<file path="src/rtl/btn_debounce_multi.sv">
// Purpose: N-channel front-panel button conditioner: 2-flop sync, asymmetric debounce, press/release/long/repeat pulses.
// Latency: pin edge to btn_state/pulse is 2 + threshold clocks; long/repeat pulses follow the accepted press by HOLD_CNT (+k*REPEAT_CNT) clocks.
// Backpressure: none; every output is a free-running registered level or one-cycle pulse.
module btn_debounce_multi #(
    parameter int N_CH        = 4,
    parameter int ACTIVE_LOW  = 0,
    parameter int PRESS_CNT   = 500,
    parameter int RELEASE_CNT = 50000,
    parameter int HOLD_CNT    = 0,
    parameter int REPEAT_CNT  = 0
) (
    input  logic            clk,
    input  logic            rst_n,
    input  logic [N_CH-1:0] btn_in,
    output logic [N_CH-1:0] btn_state,
    output logic [N_CH-1:0] btn_press,
    output logic [N_CH-1:0] btn_release,
    output logic [N_CH-1:0] long_press,
    output logic [N_CH-1:0] btn_repeat
);

    // Debounce counter is sized for the larger of the two thresholds.
    localparam int MAX_THR = (PRESS_CNT > RELEASE_CNT) ? PRESS_CNT : RELEASE_CNT;
    localparam int CW      = $clog2(MAX_THR + 1);

    // Hold counter must reach HOLD_CNT + REPEAT_CNT; keep at least one bit
    // so the declarations stay legal when the hold feature is disabled.
    localparam int HSUM = HOLD_CNT + REPEAT_CNT;
    localparam int HW   = (HSUM > 0) ? $clog2(HSUM + 1) : 1;

    localparam logic [CW-1:0]   PRESS_LAST   = CW'(PRESS_CNT - 1);
    localparam logic [CW-1:0]   RELEASE_LAST = CW'(RELEASE_CNT - 1);
    localparam logic [HW-1:0]   HOLD_LAST    = HW'(HOLD_CNT - 1);
    localparam logic [HW-1:0]   HOLD_VAL     = HW'(HOLD_CNT);
    localparam logic [HW-1:0]   REP_LAST     = HW'(HSUM - 1);
    localparam logic [N_CH-1:0] INV_MASK     = (ACTIVE_LOW != 0) ? '1 : '0;

    logic [N_CH-1:0] sync1_q;
    logic [N_CH-1:0] sync2_q;
    logic [N_CH-1:0] s;

    // Two-flop synchroniser for the raw asynchronous pins.
    always_ff @(posedge clk or negedge rst_n) begin
        if (!rst_n) begin
            sync1_q <= '0;
            sync2_q <= '0;
        end else begin
            sync1_q <= btn_in;
            sync2_q <= sync1_q;
        end
    end

    // Normalise polarity so that 1 always means "pressed" downstream.
    assign s = sync2_q ^ INV_MASK;

    for (genvar i = 0; i < N_CH; i++) begin : g_ch

        logic [CW-1:0] cnt_q;
        logic [CW-1:0] cnt_d;
        logic          state_q;
        logic          state_d;
        logic          press_q;
        logic          press_d;
        logic          release_q;
        logic          release_d;

        // Count consecutive samples that disagree with the accepted level;
        // any agreeing sample restarts the count, so only a clean run of
        // exactly THR samples flips the level.
        always_comb begin
            cnt_d     = cnt_q;
            state_d   = state_q;
            press_d   = 1'b0;
            release_d = 1'b0;
            if (s[i] == state_q) begin
                cnt_d = '0;
            end else if (cnt_q == (state_q ? RELEASE_LAST : PRESS_LAST)) begin
                cnt_d     = '0;
                state_d   = ~state_q;
                press_d   = ~state_q;
                release_d = state_q;
            end else begin
                cnt_d = cnt_q + CW'(1);
            end
        end

        // Debounce state, counter and edge pulses.
        always_ff @(posedge clk or negedge rst_n) begin
            if (!rst_n) begin
                cnt_q     <= '0;
                state_q   <= 1'b0;
                press_q   <= 1'b0;
                release_q <= 1'b0;
            end else begin
                cnt_q     <= cnt_d;
                state_q   <= state_d;
                press_q   <= press_d;
                release_q <= release_d;
            end
        end

        assign btn_state[i]   = state_q;
        assign btn_press[i]   = press_q;
        assign btn_release[i] = release_q;

        if (HOLD_CNT > 0) begin : g_hold

            logic [HW-1:0] hold_q;
            logic [HW-1:0] hold_d;
            logic          long_q;
            logic          long_d;
            logic          rep_q;
            logic          rep_d;

            // Hold timer: zero while released and on the accept/release
            // cycles (state_d != state_q), so the release cycle can never
            // carry a long or repeat pulse. After the long pulse the counter
            // either cycles HOLD..HOLD+REPEAT for repeats or parks at HOLD.
            always_comb begin
                hold_d = hold_q;
                long_d = 1'b0;
                rep_d  = 1'b0;
                if (!state_q || (state_d != state_q)) begin
                    hold_d = '0;
                end else if ((REPEAT_CNT > 0) && (hold_q == REP_LAST)) begin
                    hold_d = HOLD_VAL;
                    rep_d  = 1'b1;
                end else if (hold_q == HOLD_LAST) begin
                    hold_d = HOLD_VAL;
                    long_d = 1'b1;
                end else if ((REPEAT_CNT > 0) || (hold_q != HOLD_VAL)) begin
                    hold_d = hold_q + HW'(1);
                end
            end

            // Hold counter and long/repeat pulse registers.
            always_ff @(posedge clk or negedge rst_n) begin
                if (!rst_n) begin
                    hold_q <= '0;
                    long_q <= 1'b0;
                    rep_q  <= 1'b0;
                end else begin
                    hold_q <= hold_d;
                    long_q <= long_d;
                    rep_q  <= rep_d;
                end
            end

            assign long_press[i] = long_q;
            assign btn_repeat[i] = rep_q;

        end else begin : g_no_hold

            assign long_press[i] = 1'b0;
            assign btn_repeat[i] = 1'b0;

        end
    end

endmodule

</file>
<file path="config.mk">
export PLATFORM = asap7
export DESIGN_NAME = btn_debounce_multi
export DESIGN_NICKNAME = d
export VERILOG_FILES = /design/src/rtl/btn_debounce_multi.sv
export SDC_FILE = /design/constraint.sdc
export NUM_CORES = 1
export LEC_CHECK = 0
export ABC_AREA = 1
export BUFFER_PORTS_ARGS = -buffer_cell BUFx2_ASAP7_75t_R
export CORE_MARGIN = 0.75
export CORE_UTILIZATION = 55
export CORNER = BC
export CTS_CLUSTER_SIZE = 14
export DETAILED_ROUTE_END_ITERATION = 7
export PLACE_DENSITY = 0.75
export SLEW_MARGIN = 20
export SYNTH_ARGS = -nofsm -noshare
export SYNTH_HDL_FRONTEND = slang
export SYNTH_SLANG_ARGS = --single-unit
</file>
<file path="constraint.sdc">
# times in ps, capacitances in fF
create_clock -name clk -period 425 [get_ports clk]
set_input_delay 85 -clock clk [delete_from_list [all_inputs] [get_ports clk]]
set_output_delay 85 -clock clk [all_outputs]
set_load 0.5 [all_outputs]
</file>
==> flow_metrics.tcl, run 1 <==
set metrics [dict create \
    placed_cells 723 \
    cts-buffers-inserted 9 \
    cts-root-buf "BUFx4" \
    clk_pin_slew_ps 18 \
    multiInputGateArea_um2 37.95 \
    start_util 0.5559 \
    crit_family "flip-flops" \
    rsz0062_at_grt "false" \
    drive_gt1_frac 0.1991 \
    ys_ff_latch 84 \
    fin_crit_sh 0.5900 \
    syn_area_per_cell_um2 0.1363 \
    insertedDiodeCount 0 \
    fmax_mhz 3988 \
    place_congestion 0.5328 \
    post-route-min-period_ps 250.7 \
    htree_num_levels 3 \
    grt_first_pass_wirelength_um 1943 \
    critical_path.max_stage_delay_ps 77 \
    areaGrowthSynthToFinish_pct 10.28 \
    slew_headroom 0.5124 \
    setup_viol 0 \
    critPathLaunchType "register" \
    vias_per_cell 6.138 \
    critPathKind "register to output port" \
    fin_setup_tns_ps 0 \
    rows 43 \
    ios 26 \
    hold_viol 0 \
    ys_seq_area_frac 0.4211 \
    grt_usage 0.08362 \
    grt_pass1_vias 4442 \
    clk_latency_ps 48 \
    synthTopCellsByArea "DFFASRHQNx1, NOR2x1, NAND2x1, XOR2x2, INVx1" \
    wl_m4_um 72 \
    slew_violations 0 \
    path_cells "INVx2 -> BUFx2" \
    worstSetupEndpointType "output port" \
    clock-sinks 84 \
    place_hpwl_um 854.1 \
    syn_area_um2 75.63 \
    peakVddDrop_mv 2.889 \
    nets 654 \
    critical_path_arrival_ps 166 \
    holdCritPathClass "register to register" \
    drc 0 \
    syn_inst 555 \
    cts_resized 0 \
    drt_iter0_drc 90 \
    wl_m3_um 593 \
    firstDrtPassIters 3 \
    die_w_um 13.23 \
    grt_max_degree 44 \
    fillers 706 \
    layout.cells.non_filler 739 \
    clock_skew_ps 2.939 \
    avgRoutedWirePerCell_um 1.520 \
    crit_fanout 11 \
    yosysUniqueCellTypes 35 \
    max-cap-violations 0 \
    cpMaxStageDelayCell "DFFASRHQNx1" \
    vias 4536 \
    grt_overflow_total 0 \
    crit_required_ps 340 \
    crit_buf_inv 2 \
    die_y_um 13.23 \
    m2_length_um 429 \
    ff_latch_area_um2 31.84 \
    yosysTopAreaCell "DFFASRHQNx1" \
    worstMarginPinSlew_ps 156.0 \
    cts_max_path_buffers 2 \
    synth-main-ff-cell "DFFASRHQNx1" \
    core_area_um2 136.0 \
    powerDensity_mw_per_mm2 5222 \
    cts_hold_buf 0 \
    synth_warnings 1 \
    p_leak_nw 39.56 \
    drt_wl_total_um 1123 \
    async_reset_ff_frac 1.000 \
    die-area_um2 174.9 \
    cts_setup_buffers 0 \
    antenna_left 0 \
    synth.top_cell.area_share 0.4211 \
    cts_tree "done" \
    io_buffer_count 17 \
    status "complete, no violations" \
]
-- sequential cells by signal, indices dropped and copies added (netlist names) --
| name | count |
|---|---|
| g_ch.release_q | 4 |
| sync1_q | 4 |
| g_ch.state_q | 4 |
| g_ch.cnt_q | 64 |
| g_ch.press_q | 4 |
| s | 4 |
-- final cells by class --
cell class,count,share of cell area
timing repair buffer,18,0.01661
multi-input combinational,363,0.4551
clock inverter,2,0.001748
tap,86,0.03007
clock buffer,14,0.02238
tie,92,0.04825
sequential,84,0.3818
inverter,80,0.04406
-- final timing paths --
check                                 from                end  slack, ps  cells past startpoint
min                             sync1_q[2]               s[2]         31                      1
max in group asynchronous            rst_n  g_ch[2].cnt_q[15]        290                      2
min in group asynchronous            rst_n  g_ch[1].release_q         60                      1
min reg2reg                     sync1_q[2]               s[2]         31                      1
max reg2reg                g_ch[0].state_q  g_ch[0].cnt_q[14]        211                      6
max                        g_ch[0].state_q       btn_state[0]        174                      2
-- cells in the mapped netlist (3+ instances only) --
cell type	n
AND2x2	23
OAI21x1	18
XOR2x2	26
DFFASRHQNx1	84
NOR3x1	8
AND4x1	8
OR2x2	7
AO21x1	20
INVx2	7
NAND3x1	9
BUFx2	22
NAND2x1	66
AOI21x1	17
XNOR2x2	7
NOR2x2	7
OR4x1	3
NOR2x1	94
AND3x1	25
INVx1	71
OA21x2	14
-- worst register-to-register path, stage by stage (launching register included) --
cell and delay (ps):
DFFASRHQNx1 78, INVx2 20, OR3x1 29, AOI21x1 18
NAND2x2 11, OAI21x1 35, NOR2x1 18
-- per-layer routing --
metal | part of all wire | up-vias | track usage
M7 | 0 | - | 0
M6 | 0 | 0 | 0
M5 | 0.023 | 0 | 0.02703
M4 | 0.064 | 31 | 0.01854
M3 | 0.53 | 175 | 0.1773
M2 | 0.38 | 2528 | 0.1868
M1 | - | 1802 | -
-- kinds of logic (layout without fill, tap and decap cells) --
family | Yosys count | in the layout | share of synthesized area
simple gates | 255 | 255 | 0.3235
buf+inv | 106 | 114 | 0.07596
flops | 84 | 84 | 0.4211
compound gates | 74 | 74 | 0.1060
xor+xnor | 34 | 34 | 0.07230
other cells | 2 | 92 | 0.001157
-- stage by stage --
stage | worst slack (ps) | hold slack [ps] | utilization | instance area [µm²] | power, mW
2_1_floorplan | 242.5 | 30.83 | - | 79.56 | 0.2172
3_3_place_gp | 218.4 | 31.00 | 0.5982 | 81.39 | 0.2250
3_5_place_dp | 213.8 | 31.19 | 0.5982 | 81.39 | 0.2255
4_1_cts | 172.8 | 31.17 | 0.6130 | 83.40 | 0.4384
5_1_grt | 167.2 | 29.88 | 0.6130 | 83.40 | 0.4492
6_report | 174.3 | 31.11 | 0.6130 | 83.40 | 0.4355
-- cell usage in the layout (no fill, tap or decap), types with 2 or more instances in the layout --
cell,synthesis,routed
NAND2x2,2,2
OA21x2,14,14
AND4x1,8,8
OAI21x1,18,18
OR4x1,3,3
INVx3,1,3
NAND2x1,66,66
INVx1,71,71
NOR2x1,94,94
INVx2,7,7
AND3x1,25,25
BUFx4,0,9
AND2x2,23,23
BUFx2,22,18
TIELOx1,1,8
TIEHIx1,1,84
OR2x2,7,7
NOR3x1,8,8
NOR2x2,7,7
XNOR2x2,7,7
XOR2x2,26,26
AOI21x1,17,17
DFFASRHQNx1,84,84
AO21x1,20,20
BUFx12,0,3
AOI22x1,2,2
NAND3x1,9,9
-- report_power, final --
part | switching [mW] | internal [mW]
Combinational | 0.0266 | 0.0106
Sequential | 0.00561 | 0.178
Clock | 0.101 | 0.114
(Power assumes the default switching activity.)
==> inputs of run 2 (changes only) <==
Settings changed: ABC_AREA 1 to 0.
Clock period 425 ps to 250 ps, I/O delays scaled along.
==> flow_metrics.tcl, run 2 <==
set metrics [dict create \
    status "complete, no violations" \
    drc 0 \
    clock-sinks 84 \
    syn_area_um2 63.19 \
    yosysTopAreaCell "DFFASRHQNx1" \
    clk_pin_slew_ps 21 \
    die-area_um2 149.3 \
    grt_first_pass_wirelength_um 1675 \
    max-cap-violations 0 \
    synth.most_common_cell "DFFASRHQNx1" \
    fin_ws_ps 19.26 \
    rrSetupSlack_ps 19 \
    synth-main-ff-cell "DFFASRHQNx1" \
    powerDensity_mw_per_mm2 9745 \
    fin_crit_sh 0.9230 \
    synth_warnings 1 \
    nets 541 \
    holdCritPathClass "input port to register" \
    crit_required_ps 284 \
    cts_setup_buffers 0 \
    core_area_um2 112.6 \
    hold_viol 0 \
    largest_reg_flops 64 \
    vias_per_cell 6.618 \
    worstMarginPinSlew_ps 127.5 \
    drt_iter0_drc 148 \
    ff_latch_area_um2 31.84 \
    drt_wl_total_um 981 \
    ys_seq_area_frac 0.5039 \
    crit_end "g_ch[3].cnt_q[15]" \
    synthSimpleGateAreaFrac 0.3267 \
    firstDrtPassIters 3 \
    rows 39 \
    peakVddDrop_mv 4.108 \
    yosysUniqueCellTypes 31 \
    cts_resized 0 \
    htree_num_levels 3 \
    clk_latency_ps 49 \
    vias 4090 \
    synth_compound_area_frac 0.06437 \
    synthTopCellsByCount "DFFASRHQNx1, AND3x1, NAND2x1, BUFx2, INVx1" \
    rsz0062_at_grt "false" \
    worstSetupEndpointType "register" \
    synth_xor_area_frac 0.04061 \
    slew_violations 0 \
    critical_path_arrival_ps 265 \
    critPathLaunchType "register" \
    avgRoutedWirePerCell_um 1.587 \
    async_reset_ff_frac 1.000 \
    fin_setup_tns_ps 0 \
    synth_comb_area_leader "simple AND/OR/NAND/NOR gates" \
    die_w_um 12.22 \
    syn_area_per_cell_um2 0.1494 \
    areaGrowthSynthToFinish_pct 14.56 \
    setup_viol 0 \
    grt_usage 0.08499 \
    insertedDiodeCount 0 \
    synthTopCellsByArea "DFFASRHQNx1, AND3x1, NAND2x1, BUFx2, XOR2x2" \
    multiInputGateArea_um2 27.28 \
    cts-buffers-inserted 9 \
    critical_path.startpoint "g_ch[3].cnt_q[1]" \
    placed_cells 598 \
    ys_ff_latch 84 \
    regMostFlops "g_ch.cnt_q" \
    drive_gt1_frac 0.2315 \
    p_leak_nw 33.47 \
    die_y_um 12.22 \
    antenna_left 0 \
    cts-root-buf "BUFx4" \
    crit_fanout 8 \
    grt_pass1_vias 3838 \
    synth.top_cell.area_share 0.5039 \
    fillers 599 \
    fmax_mhz 4334 \
    syn_inst 423 \
    post-route-min-period_ps 230.7 \
    place_hpwl_um 722 \
    io_buffer_count 17 \
    r2r-start "g_ch[3].cnt_q[1]" \
    slew_headroom 0.6015 \
    place_congestion 0.5053 \
    layout_common_cells "DFFASRHQNx1, TIEHIx1, AND3x1, NAND2x1, INVx1" \
    synthAdderAreaFrac 0 \
    clock_skew_ps 3.933 \
    grt_overflow_total 0 \
    place_worst_setup_slack_ps 23.09 \
    ios 26 \
    ff2ff_path_depth 5 \
    cts_tree "done" \
    start_util 0.5613 \
    r2r_end "g_ch[3].cnt_q[15]" \
    cts_hold_buf 4 \
    layout.cells.non_filler 618 \
    grt_max_degree 37 \
    critPathKind "register to register" \
    cts_max_path_buffers 2 \
]
[run 2: cell types whose count changed after synthesis, sizes merged, moves of 14 or more]
cell	change
NAND2	-17
NOR2	-92
INV	-50
AO21	-18
AND3	+30
OR4	+14
OR3	+21
[run 2: area by class of cell]
cell class / instances / area share
Tie cell: 92 / 0.05559
Sequential cell: 84 / 0.4399
Clock inverter: 5 / 0.005639
Tap cell: 78 / 0.03142
Clock buffer: 11 / 0.01833
Timing Repair Buffer: 47 / 0.05418
Multi-Input combinational cell: 271 / 0.3768
Inverter: 30 / 0.01813
[run 2: through the flow]
| step | instance area (µm²) | utilization | total power, mW | hold WS [ps] |
|---|---|---|---|---|
| after global routing | 72.39 | 0.6430 | 0.7289 | 6.806 |
| after floorplan | 67.13 | - | 0.3659 | 30.83 |
| final | 72.39 | 0.6430 | 0.7054 | 9.413 |
| after global placement | 70.36 | 0.6250 | 0.3879 | 30.88 |
| after CTS | 72.39 | 0.6430 | 0.7095 | 9.196 |
| after detailed placement | 70.36 | 0.6250 | 0.3886 | 31.35 |
[run 2: logic make-up after synthesis]
family / Yosys count
buf+inv: 66
xor+xnor: 16
simple gates: 221
other cells: 2
compound gates: 34
flops: 84
[run 2: report_power, final]
part           switching, mW  internal (mW)  leakage, nW
combinational         0.0462         0.0273         23.5
sequential           0.00547          0.302         8.59
clock                  0.181          0.143         1.36
[run 2: worst max-delay path, stage by stage (launching register included)]
cell	delay, ps
DFFASRHQNx1	44
OR5x1	45
OR5x1	53
OR4x1	35
XOR2x2	26
AND2x2	14
[run 2: how the worst min path moves through the flow]
stage | start | endpoint | depth (start not counted)
2_1_floorplan | sync1_q[0] | s[0] | 1
3_3_place_gp | sync1_q[1] | s[1] | 1
3_5_place_dp | sync1_q[0] | s[0] | 1
4_1_cts | btn_in[2] | sync1_q[2] | 2
5_1_grt | btn_in[0] | sync1_q[0] | 2
6_report | btn_in[2] | sync1_q[2] | 2
[run 2: layer usage]
metal	global-route usage	share of wire	wire, µm	vias up
M1	-	-	-	1567
M2	0.1893	0.37	365	2301
M3	0.1793	0.54	526	193
M5	0.02964	0.025	25	0
M4	0.01872	0.064	63	29
M6	0	0	0	0
M7	0	0	0	-
